===== config.mk =====
export PLATFORM = ihp-sg13g2
export DESIGN_NAME = pc_redirect_ctrl
export DESIGN_NICKNAME = d
export VERILOG_FILES = /design/src/rtl/pc_redirect_ctrl.sv
export SDC_FILE = /design/constraint.sdc
export NUM_CORES = 1
export LEC_CHECK = 0
export BUFFER_PORTS_ARGS = -buffer_cell sg13g2_buf_2
export CORE_ASPECT_RATIO = 1.25
export CORE_MARGIN = 24
export CORE_UTILIZATION = 47
export DETAILED_ROUTE_END_ITERATION = 8
export PLACE_DENSITY = 0.77
export SLEW_MARGIN = 10
export SYNTH_ARGS = -nofsm -noshare
export SYNTH_HDL_FRONTEND = slang
export SYNTH_SLANG_ARGS = --single-unit

===== constraint.sdc =====
create_clock -name clk -period 1.77 [get_ports clk]
set_clock_uncertainty 0.05 [all_clocks]
set_input_delay 0.177 -clock clk [delete_from_list [all_inputs] [get_ports clk]]
set_output_delay 0.177 -clock clk [all_outputs]
set_load 0.02 [all_outputs]

===== src/rtl/pc_redirect_ctrl.sv =====
// Next-PC sequencer for the fetch stage.
// It selects the next PC from five sources: exception vector, ERET return,
// EX-stage branch, ID-stage redirect, or sequential PC+4. A redirect that
// arrives while fetch is stalled is parked in a pending register. It is
// applied on the first unstalled cycle.
//
// state | meaning
// ------+-----------------------------------------------------------
// RUN   | no redirect waiting; live requests apply immediately
// PEND  | pend_target/pend_lvl hold a redirect waiting for the stall
//       | to release
module pc_redirect_ctrl #(
    parameter logic [31:0] RESET_PC   = 32'h00400000,
    parameter logic [31:0] EXC_VECTOR = 32'h00400004
) (
    input  logic        clk,
    input  logic        rst,
    input  logic [31:0] pc_cur,
    input  logic        fetch_block,
    input  logic        id_redir,
    input  logic [31:0] id_target,
    input  logic        ex_redir,
    input  logic [31:0] ex_target,
    input  logic        exc_req,
    input  logic [31:0] exc_pc,
    input  logic        eret_req,
    output logic [31:0] pc_next,
    output logic        pc_ena,
    output logic        flush_if,
    output logic        flush_id,
    output logic [31:0] epc,
    output logic        pending
);

    typedef enum logic {
        ST_RUN  = 1'b0,
        ST_PEND = 1'b1
    } state_t;

    localparam logic [1:0] LVL_ID   = 2'd0;
    localparam logic [1:0] LVL_EX   = 2'd1;
    localparam logic [1:0] LVL_ERET = 2'd2;
    localparam logic [1:0] LVL_EXC  = 2'd3;

    state_t      state_q, state_d;
    logic [31:0] pend_target_q, pend_target_d;
    logic [1:0]  pend_lvl_q, pend_lvl_d;
    logic [31:0] epc_q;

    logic        live_valid;
    logic [1:0]  live_lvl;
    logic [31:0] live_target;
    logic        use_live;
    logic [31:0] eff_target;
    logic [1:0]  eff_lvl;

    // Pick this cycle's highest-level request; lower ones are dropped.
    always_comb begin
        live_valid  = 1'b1;
        live_lvl    = LVL_ID;
        live_target = id_target;
        if (exc_req) begin
            live_lvl    = LVL_EXC;
            live_target = EXC_VECTOR;
        end else if (eret_req) begin
            live_lvl    = LVL_ERET;
            live_target = epc_q;
        end else if (ex_redir) begin
            live_lvl    = LVL_EX;
            live_target = ex_target;
        end else if (!id_redir) begin
            live_valid  = 1'b0;
        end
    end

    // Merge the live winner with the parked redirect; equal level overwrites.
    always_comb begin
        use_live   = live_valid && (live_lvl >= pend_lvl_q);
        eff_target = use_live ? live_target : pend_target_q;
        eff_lvl    = use_live ? live_lvl    : pend_lvl_q;
    end

    // Next-state, next-PC and flush strobes; reset overrides everything.
    always_comb begin
        state_d       = state_q;
        pend_target_d = pend_target_q;
        pend_lvl_d    = pend_lvl_q;
        pc_next       = pc_cur + 32'd4;
        pc_ena        = 1'b1;
        flush_if      = 1'b0;
        flush_id      = 1'b0;

        unique case (state_q)
            ST_RUN: begin
                if (live_valid) begin
                    pc_next = live_target;
                    if (fetch_block) begin
                        pend_target_d = live_target;
                        pend_lvl_d    = live_lvl;
                        state_d       = ST_PEND;
                    end else begin
                        flush_if = 1'b1;
                        flush_id = (live_lvl != LVL_ID);
                    end
                end
            end
            ST_PEND: begin
                if (fetch_block) begin
                    // The PC register is blocked, so pc_next shows the held target.
                    pc_next       = pend_target_q;
                    pend_target_d = eff_target;
                    pend_lvl_d    = eff_lvl;
                end else begin
                    pc_next  = eff_target;
                    flush_if = 1'b1;
                    flush_id = (eff_lvl != LVL_ID);
                    state_d  = ST_RUN;
                end
            end
            default: state_d = ST_RUN;
        endcase

        if (rst) begin
            pc_next  = RESET_PC;
            pc_ena   = 1'b0;
            flush_if = 1'b1;
            flush_id = 1'b1;
        end
    end

    // State and pending-redirect registers.
    always_ff @(posedge clk or posedge rst) begin
        if (rst) begin
            state_q       <= ST_RUN;
            pend_target_q <= 32'd0;
            pend_lvl_q    <= 2'd0;
        end else begin
            state_q       <= state_d;
            pend_target_q <= pend_target_d;
            pend_lvl_q    <= pend_lvl_d;
        end
    end

    // Capture the faulting PC on every exception request, applied or parked.
    always_ff @(posedge clk or posedge rst) begin
        if (rst) begin
            epc_q <= 32'd0;
        end else if (exc_req) begin
            epc_q <= exc_pc;
        end
    end

    assign epc     = epc_q;
    assign pending = (state_q == ST_PEND);

endmodule


===== ihp-sg13g2_excerpts/config.mk =====
# Excerpt of ihp-sg13g2/config.mk
# A value set with ?= is a default, which the design's own settings replace.
export DONT_USE_CELLS += \
sg13g2_lgcp_1 \
sg13g2_sighold \
sg13g2_slgcp_1 \
sg13g2_dfrbp_2
export MIN_ROUTING_LAYER    ?= Metal2
export MAX_ROUTING_LAYER    ?= Metal5

===== ihp-sg13g2_excerpts/tech.lef =====
# Excerpt of ihp-sg13g2/lef/sg13g2_tech.lef
LAYER Metal2
  TYPE ROUTING ;
  DIRECTION VERTICAL ;
  PITCH 0.48 ;
  WIDTH 0.20 ;
END Metal2
LAYER Metal3
  TYPE ROUTING ;
  DIRECTION HORIZONTAL ;
  PITCH 0.42 ;
  WIDTH 0.20 ;
END Metal3
LAYER Metal4
  TYPE ROUTING ;
  DIRECTION VERTICAL ;
  PITCH 0.48 ;
  WIDTH 0.20 ;
END Metal4
LAYER Metal5
  TYPE ROUTING ;
  DIRECTION HORIZONTAL ;
  PITCH 0.42 ;
  WIDTH 0.20 ;
END Metal5
# Excerpt of ihp-sg13g2/lef/sg13g2_stdcell.lef
SITE CoreSite
  CLASS CORE ;
  SIZE 0.48 BY 3.78 ;
END CoreSite

===== ihp-sg13g2_excerpts/setRC.tcl =====
# Excerpt of ihp-sg13g2/setRC.tcl
# kohm/um and pF/um, for estimates until the routed wires are extracted.
set_layer_rc -layer Metal2 -resistance 2.53519E-03 -capacitance 1.69121E-04
set_layer_rc -layer Metal3 -resistance 1.54329E-03 -capacitance 1.82832E-04
set_layer_rc -layer Metal4 -resistance 6.31424E-04 -capacitance 1.66454E-04
set_layer_rc -layer Metal5 -resistance 6.84051E-04 -capacitance 8.57431E-05
set_wire_rc -signal -resistance 2.07259E-03 -capacitance 1.73072E-04
set_wire_rc -clock -resistance 2.48603E-03 -capacitance 1.44812E-04

===== ihp-sg13g2_excerpts/cells.lib =====
/* An excerpt, not the whole library; the values are those that the flow read. It holds, for a
   selection of cell families, the type with the most total area after synthesis (run 1). Some cells
   of the worst setup path after synthesis (run 1) are included. Some of that path's arcs have their
   delay table, with only the index points near the path's slews and loads. Of an arc's conditions,
   only those that set its delay on the path are kept. Everything else is left out. */
/* ihp-sg13g2/lib/sg13g2_stdcell_typ_1p20V_25C.lib */
library (sg13g2_stdcell_typ_1p20V_25C) {
  delay_model : table_lookup;
  capacitive_load_unit (1,pf);
  leakage_power_unit : "1pW";
  time_unit : "1ns";
  voltage_unit : "1V";
  input_threshold_pct_fall : 50;
  input_threshold_pct_rise : 50;
  nom_temperature : 25;
  nom_voltage : 1.2;
  output_threshold_pct_fall : 50;
  output_threshold_pct_rise : 50;
  slew_lower_threshold_pct_fall : 20;
  slew_lower_threshold_pct_rise : 20;
  slew_upper_threshold_pct_fall : 80;
  slew_upper_threshold_pct_rise : 80;
  operating_conditions (sg13g2_stdcell_typ_1p20V_25C) {
    process : 1;
    temperature : 25;
    voltage : 1.2;
  }
  lu_table_template (TIMING_DELAY_7x7ds1) {
    variable_1 : input_net_transition;
    variable_2 : total_output_net_capacitance;
  }
  cell (sg13g2_buf_1) {
    area : 7.2576;
    pin (X) {
      direction : "output";
      function : "A";
      timing () {
        related_pin : "A";
        timing_sense : positive_unate;
        timing_type : combinational;
        cell_fall (TIMING_DELAY_7x7ds1) {
          index_1 ("0.0186, 0.0966");
          index_2 ("0.001, 0.0234");
          values ( \
            "0.0526983, 0.107891", \
            "0.0854813, 0.142136" \
          );
        }
      }
    }
    pin (A) {
      direction : "input";
      capacitance : 0.00226339;
    }
  }
  cell (sg13g2_dfrbpq_1) {
    area : 48.9888;
    cell_leakage_power : 510.516;
    pin (Q) {
      direction : "output";
      function : "IQ";
    }
    pin (CLK) {
      direction : "input";
      capacitance : 0.00276968;
    }
    pin (D) {
      direction : "input";
      capacitance : 0.00141962;
    }
    pin (RESET_B) {
      direction : "input";
      capacitance : 0.00508666;
    }
    ff (IQ,IQN) {
      clear : "RESET_B'";
      clocked_on : "CLK";
      next_state : "D";
    }
  }
  cell (sg13g2_inv_1) {
    area : 5.4432;
    pin (Y) {
      direction : "output";
      function : "!(A)";
      timing () {
        related_pin : "A";
        timing_sense : negative_unate;
        timing_type : combinational;
        cell_rise (TIMING_DELAY_7x7ds1) {
          index_1 ("0.0186, 0.0966");
          index_2 ("0.18, 0.3");
          values ( \
            "0.518173, 0.849492", \
            "0.563548, 0.894211" \
          );
        }
      }
    }
    pin (A) {
      direction : "input";
      capacitance : 0.00286745;
    }
  }
  cell (sg13g2_mux2_1) {
    area : 18.144;
    cell_leakage_power : 246.339;
    pin (X) {
      direction : "output";
      function : "(!S*A0)+(S*A1)";
    }
    pin (A0) {
      direction : "input";
      capacitance : 0.00278055;
    }
    pin (A1) {
      direction : "input";
      capacitance : 0.00288461;
    }
    pin (S) {
      direction : "input";
      capacitance : 0.00505031;
    }
  }
  cell (sg13g2_nand2_1) {
    area : 7.2576;
    cell_leakage_power : 81.2456;
    pin (Y) {
      direction : "output";
      function : "!(A*B)";
    }
    pin (A) {
      direction : "input";
      capacitance : 0.00288593;
    }
    pin (B) {
      direction : "input";
      capacitance : 0.00297812;
    }
  }
  cell (sg13g2_o21ai_1) {
    area : 9.072;
    pin (Y) {
      direction : "output";
      function : "!((A1+A2)*B1)";
      timing () {
        related_pin : "B1";
        timing_sense : negative_unate;
        timing_type : combinational;
        when : "(!A1 * A2)";
        cell_fall (TIMING_DELAY_7x7ds1) {
          index_1 ("1.263, 2.5074");
          index_2 ("0.001, 0.0234");
          values ( \
            "0.116567, 0.429012", \
            "0.139551, 0.558188" \
          );
        }
      }
    }
    pin (A1) {
      direction : "input";
      capacitance : 0.00337155;
    }
    pin (A2) {
      direction : "input";
      capacitance : 0.0033406;
    }
    pin (B1) {
      direction : "input";
      capacitance : 0.00320963;
    }
  }
}

Use of the excerpt's cells after synthesis (run 1) --
Instances and area:
- dfrbpq_1 | count 67, total area 3282.2 um^2
- mux2_1 | count 114, total area 2068.4 um^2
- nand2_1 | count 87, total area 631.4 um^2
- buf_1 | count 22, total area 159.7 um^2
- o21ai_1 | count 12, total area 108.9 um^2
- inv_1 | count 11, total area 59.9 um^2
- types not in the excerpt (23) | count 233, total area 2428.8 um^2
- total | count 546, total area 8739.3 um^2

Worst setup path after synthesis (run 1), arc by arc --
OpenSTA, ideal clock, no wires.
Start of the path: path type input -> output, arrival at the input port 0.1770 ns
Arcs:
- buf_1 | timing arc A->X, edges fall->fall, input transition 0.0000 ns, load 0.0154 pF, cell delay 0.0801 ns
- inv_1 | timing arc A->Y, edges fall->rise, input transition 0.0560 ns, load 0.3681 pF, cell delay 1.0587 ns
- o21ai_1 | timing arc B1->Y, edges rise->fall, input transition 1.4848 ns, load 0.0200 pF, cell delay 0.4017 ns
At the end point: data arrival time 1.7175 ns, required time 1.5430 ns, slack -0.1745 ns

==> results.md, run 1 <==
- The initial core utilization is 48.63%.
- The cell count after placement is 783.
- The number of distinct standard cells referenced by the synthesized netlist is 29.
- The max-slew violation count is 0.
- The TritonCTS clock tree is done.
- Based on the critical path, the design can be clocked at up to 597.6 MHz.
- Buffers inserted during clock tree synthesis total 17.
- The routed length on Metal3 is 10590 microns.
- For this design the static power due to leakage is 0.4758 uW.
- The clock root buffer is buf_8.
- The area of all sequential standard cells is 3284 sq um.
- The number of nets in the layout is 941.
- With fillers left out, the area of the finished cells amounts to 11670 sq um.
- The largest net degree at the start of global routing is 17.
- The worst pin sits at a relative slew slack of 89.96%.
- The worst setup path is captured at a primary output.
- The via count of the first global-routing pass was 5065.
- Global routing consumed, over all layers together, 9.814% of the routing resources.
- The biggest fanout along the worst timing path is 8.
- In the detailed route, the total length drawn on Metal4 is 1196 microns.
- The worst hold path depth is 2.
- The worst min-delay path startpoint is exc_pc[16].
- The share of post-route cells with drive strength above 1 is 30.11%.
- The number of max-capacitance violations reported is 0.
- The die area is 34070 sq um.
- At the pin with the least slew margin, the transition time is 0.2517 ns.
- The critical setup path kind is in2out.
- Counting every net in the synthesized netlist gives 681.
- After detailed routing, the number of remaining DRC violations is 0.
- The arrival time at the worst endpoint is 1.45 ns.
- The reg2reg setup slack is 0.40 ns.
- The post-synthesis average cell area is 16.01 sq um.
- The endpoint of the worst hold-timing path is epc[16]$_DFFE_PP0P_.
- The total global routing overflow is 0.
- The final hold violation count is 0.
- The number of synthesized register bits is 67.
- The CTS sink count is 67.
- The number of ports placed on the die boundary is 203.
- The number of instances in the synthesized netlist is 546.
- The share of the synthesized area in the top cell type is 37.56%.
- The checks that failed: fanout limit.
- Summing every instance area after synthesis gives 8740 sq um.
- The share of the clock period used by the worst path after layout is 94.54%.
- The most frequent cell on the critical path is buf_2.
- Sorting the synthesized cells by area gives the leading types as dfrbpq_1 38%, mux2_1 24%, nand2_1 7.2%.
- Dividing the detail-routed via count by the number of cells gives 6.054.
- The initial antenna violation count came to 0.
- In the final routing, the length of wire on Metal2 measures 13420 microns.
- The max-fanout violation count is 1.
- The overall die height is 200.5 microns.
- The final core utilization is 64.92%.
- The type of the worst min-delay path is in2reg.
- Summed over all nets, the half-perimeter wirelength after detailed placement is 21430 microns.
- After detailed routing, the average wire length per cell comes to 30.85 microns.
- The critical path's top delay family is simple AND/OR/NAND/NOR gates.
- The count of vias placed by the detailed router is 4946.
- The number of buffers and inverters on the critical path is 2.
- Buffers placed on the I/O ports in this run total 202.
- For this design the ratio of total power to cell area is 439.5 nW/um^2.
- The beginning of the worst register-to-register path is pending$_DFF_PP0_.
- The total wire length after detailed routing is 25210 microns.
- The H-tree depth is 4.
- After the first detailed-routing iteration, the DRC count stood at 270.
- The signed area change from the synthesized netlist to the final layout is 33.51%.
- At the worst endpoint, the required time is 1.54 ns.
- The worst reg2reg path endpoint is pend_target_q[5]$_DFFE_PP0P_.
- The worst path needs 1.673 ns of the cycle, external delays included.
- The routability congestion estimate is 0.6043.
- The x dimension of the die is 170.0 microns.
- The count of cells along the worst register-to-register path is 6.
- The worst-case setup slack after placement is 0.07005 ns.
- The cell type of the slowest stage on the worst timing path is and3_1.
- In the post-route analysis, the smallest setup slack over all paths is 0.09673 ns.
- The clock network latency to the later pin of the worst-skew pair is 0.29 ns.
- STA classifies the critical path startpoint as an input pin.
- The maximum resistive drop on vdd is 11.57 mV.
- The multi-input combinational cells in the finished layout cover a total of 4964 sq um.
- The clock passes through at most 2 buffers.
- The critical path goes through buf_2 > and4_1 > and3_1 > nand4_1 > xnor2_1 > a221oi_1 > nor2_1 > buf_2.
- The post-route antenna net violation count is 0.
- The yosys synthesis warning count is 1.
- The delay contributed by the slowest stage of the critical path is 0.25 ns.
- The run finished, with violations left.
- The count of non-filler cells in the finished layout is 817.
- The tap cell count is 0.
- Counting the fill cells in the layout gives 932.
- Power comes to 5128 uW.
- The first detailed-routing pass ran for 5 iterations.
- After clock tree synthesis, the clock-pin slew on the worst setup and hold paths is 0.03 ns.
- Of all cell types, the one taking the most synthesized area is dfrbpq_1.
- The first global-routing pass estimated 36830 microns of wire.
- For this run, the register share of the synthesized area comes to 37.56%.
- Setup repair after global routing left no endpoint under its margin.
- The area of placed instances is 10770 sq um.
- The total area inside the core boundary comes to 17970 sq um.
- The standard-cell row count is 39.
- The number of antenna diodes in the final layout is 0.
- Setup violations remaining at the end of the flow were counted as 0.
-- placed cells by master (no fill, tap or decap), types with 13 or more instances in the layout --
master	instances
xnor2_1	24
a22oi_1	17
inv_1	20
buf_16	16
nor2_1	26
nand3_1	13
buf_2	213
mux2_1	114
a21oi_1	61
dfrbpq_1	66
nand2_1	87
buf_1	69
-- stage by stage --
stage / hold WS (ns) / setup TNS, ns
2_1_floorplan: 0.2289 / 0
3_3_place_gp: 0.2426 / 0
3_5_place_dp: 0.2538 / 0
4_1_cts: 0.008750 / -0.003156
5_1_grt: 0.0005284 / 0
6_report: 0.02208 / 0
-- worst max-delay path by stage --
stage                              startpoint          end  depth (start not counted)
floorplan                          pc_cur[14]  pc_next[31]                          7
finish                              pc_cur[2]  pc_next[30]                          8
CTS                 pend_lvl_q[1]$_DFFE_PP0P_  pc_next[12]                          9
global placement                    pc_cur[2]  pc_next[30]                          8
global route                        pc_cur[2]  pc_next[12]                         10
detailed placement                  pc_cur[2]  pc_next[30]                          8
-- cell usage after synthesis --
cell type,number
nor2b_1,4
or2_1,4
nor4_1,3
a21o_1,2
buf_2,16
dfrbpq_1,67
nand2_1,87
nor4_2,1
nor2_1,26
and2_1,10
inv_1,11
mux2_1,114
buf_8,3
nand2b_1,6
o21ai_1,12
xor2_1,4
a221oi_1,2
buf_4,5
or3_1,2
nor3_1,9
a22oi_1,17
nand4_1,7
a21oi_1,63
nand3_1,13
and4_1,7
nor2_2,2
buf_1,22
xnor2_1,24
and3_1,3
-- metal layers --
layer	share of wire, %	vias up	global-route usage (%)
Metal5	0	-	0
Metal4	4.7	0	0.6005
Metal3	42	155	14.29
Metal2	53	2303	25.78
Metal1	-	2488	-
-- layout make-up --
class                   instances  area share [%]
multi-input cells             422           42.54
clock inverters                13          0.6064
clock buffers                  17           6.422
repair buffers                287           21.71
inverters                      11          0.5753
flip-flops and latches         67           28.14
-- power breakdown --
part,switching [uW],internal [uW]
logic,452,437
registers,72.9,2240
clock network,551,1370
total,1080,4050
-- what timing repair did --
item,4_1_cts,5_1_grt
gates resized for setup,2,9
setup buffers,3,1
setup endpoints to repair,4,30
hold buffers,0,0
pin swaps,1,3
-- flip-flops by register name (all words and copies together) (netlist names) --
name,cells
pending,1
pend_target_q,32
epc,32
pend_lvl_q,2
-- cells by family (layout without fill, tap and decap cells) --
logic type,count (synthesis),count (layout),synth area share [%]
xor+xnor,28,28,4.651
mux,114,114,23.67
buf+inv,57,328,5.813
simple gates,184,184,17.79
flops,67,67,37.56
compound gates,96,96,10.52
(Power assumes the default switching activity.)
==> run 2, diff against run 1 <==
- CORE_ASPECT_RATIO: 1.25 -> unset
==> run 2 against run 1 <==
The run still ends with fanout limit unresolved. Power fell by 14%. Sequential power barely moved. Count of clock-buffer cells in the layout did not move. Largest cell class unchanged. Highest routed layer is now Metal5.
==> results.md, run 2 (synthesized netlist as in run 1, its figures left out) <==
- The worst reg2reg path endpoint is pend_target_q[8]$_DFFE_PP0P_.
- Following the worst setup path forward leads to its endpoint at pc_next[26].
- In this run the register-to-register setup slack is 0.40 ns.
- The via density per instance is 5.932.
- The type of the worst min-delay path is in2reg.
- The count of buffers inserted at the top-level ports is 202.
- The number of ports placed on the die boundary is 203.
- The largest net degree at the start of global routing is 17.
- After the first detailed-routing iteration, the DRC count stood at 312.
- The worst path in the final design needs a cycle of 1.680 ns, including I/O delays and setup.
- Clock tree synthesis inserted a total of 17 buffers.
- In the layout the commonest cells are 216 x buf_2, 114 x mux2_1, 87 x nand2_1.
- The overall die height is 184.4 microns.
- The checks that failed: fanout limit.
- The initial core utilization is 48.46%.
- The endpoint required time on the critical path is 1.54 ns.
- The max-slew violation count is 0.
- From left edge to right edge, the die measures 184.4 microns.
- The final setup violation count is 0.
- The detailed-routing iteration count for the pre-antenna-repair pass is 4.
- Global routing consumed, over all layers together, 10.07% of the routing resources.
- The worst setup path is captured at a primary output.
- The max-fanout violation count is 1.
- The final hold violation count was 0.
- After clock tree synthesis, the clock-pin slew on the worst setup and hold paths is 0.03 ns.
- The nature of the critical path startpoint is a flop.
- The H-tree depth is 4.
- The clock passes through at most 2 buffers.
- The post-route antenna net violation count is 0.
- The clock root buffer is buf_4.
- The clock network latency to the later pin of the worst-skew pair is 0.33 ns.
- For this run, the post-layout net count is 974.
- The die covers 33990 sq um.
- Wires add up to 25870 microns.
- The biggest fanout along the worst timing path is 5.
- Routability-driven placement finished with a final weighted congestion of 0.6025.
- Leaving out fill and tap cells, the most frequent cell in the layout is buf_2.
- The critical setup path kind is reg2out.
- The total power divided by cell area is 372.2 nW/um^2.
- The signed area change from the synthesized netlist to the final layout is 35.52%.
- The sum of negative setup slack is 0 ns.
- The maximum clock frequency is 595.1 MHz.
- The initial antenna violation count is 0.
- The static power due to leakage is 0.4768 uW.
- The CTS sink count is 67.
- The share of the clock period used by the worst path after layout is 94.94%.
- Summing all flip-flop and latch instances after layout gives 3284 sq um.
- For the pin with the worst max-slew slack, the measured transition is 0.2540 ns.
- The run finished, with violations left.
- The via count of the first global-routing pass is 5195.
- Data on the critical path arrives at its endpoint at 1.45 ns.
- The routed layout has 5042 vias.
- The maximum resistive drop on vdd is 6.280 mV.
- Tracing the worst setup path back leads to its startpoint at pend_lvl_q[1]$_DFFE_PP0P_.
- In this run the critical register-to-register path is launched from pending$_DFF_PP0_.
- The global-route wire length before repair is 37790 microns.
- After detailed routing, the number of remaining DRC violations is 0.
- The standard-cell row count is 35.
- In this run the tightest slew margin relative to its limit is 89.87%.
- The tightest hold margin is 0.03427 ns.
- The multi-input combinational cells in the finished layout cover a total of 4970 sq um.
- The number of max-capacitance violations reported is 0.
- Setup repair after global routing left no endpoint under its margin.
- The count of cells along the worst register-to-register path is 7.
- The TritonCTS clock tree is done.
- The HPWL after detailed placement is 21010 microns.
- The wire length per cell after detailed routing is 30.43 microns.
- The antenna diode count is 0.
- Cells with a size suffix above 1 make up 29.53% of the layout.
- The placeable core region is 18040 sq um.
- The tap cell count is 0.
- After filler insertion, the fill cell instance count of the layout stands at 892.
- For this run the aggregate overflow at the end of global routing stands at 0.
[run 2: area by class of cell]
class	instances	area share, %
Inverter	11	0.5668
Multi-Input combinational cell	422	41.96
Clock inverter	13	0.5974
Clock buffer	17	3.309
Timing Repair Buffer	320	25.84
Sequential cell	67	27.73
[run 2: through the flow]
| stage | std cells | area (sq um) | power (uW) | setup slack, ns | util (%) |
|---|---|---|---|---|---|
| after floorplan | 546 | 8742 | 2842 | 0.3207 | - |
| after global placement | 774 | 10690 | 3157 | 0.1229 | 59.25 |
| after detailed placement | 774 | 10690 | 3184 | 0.07866 | 59.25 |
| after CTS | 838 | 11710 | 4396 | 0.01771 | 64.95 |
| after global routing | 850 | 11840 | 4577 | 0.002201 | 65.67 |
| final | 850 | 11840 | 4408 | 0.08951 | 65.67 |
[run 2: worst min-delay path by stage]
stage | startpoint | to | slack, ns | depth (start not counted)
after floorplan | pend_target_q[19]$_DFFE_PP0P_ | pend_target_q[19]$_DFFE_PP0P_ | 0.23 | 2
after detailed placement | pend_target_q[31]$_DFFE_PP0P_ | pend_target_q[31]$_DFFE_PP0P_ | 0.25 | 2
final | fetch_block | pending$_DFF_PP0_ | 0.03 | 3
after global routing | exc_req | pend_lvl_q[0]$_DFFE_PP0P_ | 0.04 | 3
after global placement | pend_target_q[19]$_DFFE_PP0P_ | pend_target_q[19]$_DFFE_PP0P_ | 0.24 | 2
after CTS | fetch_block | pending$_DFF_PP0_ | 0.02 | 3
[run 2: what timing repair did]
item,CTS,global route
endpoints found under the setup margin,16,28
pin swaps,1,3
setup buffers,2,12
gates resized for setup,5,12
hold buffers,32,0
hold endpoints to repair,32,0
[run 2: where the power goes]
| part | internal, uW | switching (uW) |
|---|---|---|
| sequential | 2240 | 76.3 |
| combinational | 475 | 455 |
| clock | 702 | 461 |
[run 2: worst max-delay path: stages, from the launching register on]
cell,delay (ns)
dfrbpq_2,0.21
inv_2,0.05
a21o_1,0.11
a21oi_1,0.07
buf_2,0.10
buf_1,0.09
nor4_1,0.16
a221oi_1,0.07
nor2_1,0.13
buf_2,0.14
[run 2: routing by layer]
metal / vias up / track usage [%] / wire length [microns]
Metal3: 112 / 15.24 / 10750
Metal1: 2554 / - / -
Metal2: 2372 / 26.30 / 14240
Metal5: - / 0 / 56
Metal4: 4 / 0 / 816
==> run 3, diff against run 2 <==
- CORE_UTILIZATION: 47 -> 30
- PLACE_DENSITY: 0.77 -> 0.65
==> run 3 against run 2 <==
The flow still finishes with violations (fanout limit). Non-clock buffer count down 31. Sequential share of layout area is 0.13 points higher. Via count is 5.7% lower. Die area rose by 41%. Largest power group unchanged.
==> results.md, run 3 (synthesized netlist as in run 1, its figures left out) <==
- The final critical path takes up 94.94% of the cycle.
- The clock net in this run drives a total of 67 sinks.
- The worst hold path depth is 2.
- The clock network latency to the later pin of the worst-skew pair is 0.29 ns.
- The via density per instance is 5.808.
- The number of nets in the layout is 943.
- The initial antenna violation count came to 0.
- The checks that failed: fanout limit.
- The number of buffers on the longest clock path is 2.
- After global routing the overflow that remains totals 0.
- From left edge to right edge, the die measures 218.7 microns.
- TritonCTS built the clock tree.
- Subtracting the final worst setup slack from the clock period gives 1.680 ns.
- The global-route usage over all layers is 7.109%.
- In this run the worst path has a maximum fanout of 8.
- The final core utilization is 41.59%.
- The floorplan step defined a die boundary enclosing 47820 sq um.
- The critical setup path kind is in2out.
- Registers are responsible for 45.1% of the overall power.
- Leaving out fill and tap cells, the most frequent cell in the layout is buf_2.
- The detail route stage leaves a number of antenna-violating nets equal to 0.
- The internal power of the cells totals 4060 uW.
- Combinational cells account for 17.3% of the total power.
- The standard-cell row count is 44.
- Relative to the synthesized area, the layout overhead comes to 34.88%.
- The max-slew violation count is 0.
- The final hold violation count came to 0.
- In this run the power density over the cells is 434.9 nW/um^2.
- The count of non-filler cells in the finished layout is 819.
- The tap cell count is 0.
- The placeable core region is 28340 sq um.
- The multi-input combinational cells in the finished layout cover a total of 4981 sq um.
- In the layout the commonest cells are 223 x buf_2, 114 x mux2_1, 87 x nand2_1.
- Clock-pin slew was measured on the worst setup and hold paths at 0.03 ns.
- The maximum clock frequency is 595.1 MHz.
- Data on the critical path arrives at its endpoint at 1.45 ns.
- The via count of the first global-routing pass is 5093.
- The initial utilization of the core area, before any placement, comes to 30.84%.
- The post-route Metal2 wirelength is 13470 microns.
- The run finished, with violations left.
- The global-route wire length before repair is 37190 microns.
- The repair_antennas step left the layout with diodes totalling 0.
- The tightest min-delay check is of the in2reg type.
- The first routing iteration left 231 violations.
- The sequential cells in the finished layout cover a total of 3284 sq um.
- The share of post-route cells with drive strength above 1 is 31.62%.
- Counting the fill cells in the layout gives 1817.
- The count of vias placed by the detailed router is 4757.
- The slew of the pin with the lowest slew margin is 0.2541 ns.
- The maximum resistive drop on vdd is 6.578 mV.
- The Metal4 wire length is 667 microns.
- The sort of element at the end of the critical path is a primary output.
- STA classifies the critical path startpoint as an input pin.
- After detailed routing, the number of remaining DRC violations is 0.
- The H-tree depth is 4.
- In the final timing run, aggregate negative setup slack is 0 ns.
- The cell count after placement is 776.
- The routed length on Metal3 is 11920 microns.
- For this design the top-level I/O count stands at 203.
- The detailed placer's ending HPWL is 22060 microns.
- After detailed routing, the total wire length is 26060 microns.
- In this run the clock root is driven by a buf_8.
- The count of buffers inserted at the top-level ports is 202.
- The number of cells on the worst reg-to-reg path is 6.
- The relative contribution of the clock network to total power is 37.5%.
- Routability-driven placement finished with a final weighted congestion of 0.5649.
- The final setup violation count is 0.
- At the worst endpoint, the required time is 1.54 ns.
- The max-fanout violation count came to 1.
- The wire length per cell after detailed routing is 31.82 microns.
- The number of max-capacitance violations reported is 0.
- The analysis attributes to cell leakage a power of 1.104 uW.
- Entering global routing, the biggest net connects 17 pins.
- The worst slew slack as a fraction of its limit is 89.87%.
- The detailed-routing iteration count for the pre-antenna-repair pass is 4.
- In this run switching power makes up 20.80% of total power.
- TritonCTS created 17 clock buffers.
- The net switching power of the design is 1066 uW.
- The overall die height is 218.7 microns.
==> run 3: worst max-delay path, stage by stage <==
cell and delay [ns]:
buf_2 0.10, nor4_2 0.23, buf_1 0.20, buf_1 0.22, mux2_1 0.21, nand2b_1 0.08, a21oi_1 0.10, buf_2 0.14
==> run 3: what timing repair did <==
item / CTS / global route
setup endpoints to repair: 17 / 31
hold buffers: 0 / 7
resized for setup: 2 / 20
hold endpoints to repair: 0 / 7
pin swaps: 0 / 5
setup buffers: 0 / 6
==> run 3: power groups by stage <==
stage          clock network [uW]  registers, uW  logic [uW]
2_1_floorplan                   0           2350         494
3_3_place_gp                    0           2330         858
3_5_place_dp                    0           2330         863
4_1_cts                      1950           2310         870
5_1_grt                      2030           2330         971
6_report                     1920           2310         889
==> run 3: cell type report <==
class                           instances  share of cell area (%)
Timing Repair Buffer                  289                   22.38
Clock buffer                           17                   6.357
Clock inverter                         13                  0.6003
Inverter                               11                  0.5541
Sequential cell                        67                   27.86
Multi-Input combinational cell        422                   42.25
==> run 3: metal layers <==
layer	global-route usage (%)	vias up	share of wire (%)
Metal1	-	2493	-
Metal2	16.64	2191	52
Metal3	11.82	73	46
Metal4	0.5138	0	2.6
Metal5	0	-	0
==> run 3: final timing paths <==
check	from	to	slack, ns
hold reg to reg	pend_target_q[2]$_DFFE_PP0P_	pend_target_q[2]$_DFFE_PP0P_	0.25
max in group asynchronous	rst	pend_target_q[19]$_DFFE_PP0P_	0.94
setup reg to reg	pending$_DFF_PP0_	pend_target_q[23]$_DFFE_PP0P_	0.34
setup / recovery	eret_req	pc_next[2]	0.09
hold / removal	exc_pc[0]	epc[0]$_DFFE_PP0P_	0.02
min in group asynchronous	rst	pend_target_q[31]$_DFFE_PP0P_	0.18
==> run 3: per-stage QoR <==
stage,instance area [sq um],hold WS [ns],worst slack (ns),power [uW]
after CTS,11560,0.001750,0.01506,5131
after global routing,11790,0.001030,-0.001083,5325
after global placement,10730,0.2406,0.08009,3185
final,11790,0.02209,0.08953,5127
after floorplan,8742,0.2289,0.3207,2842
after detailed placement,10730,0.2451,0.05532,3192
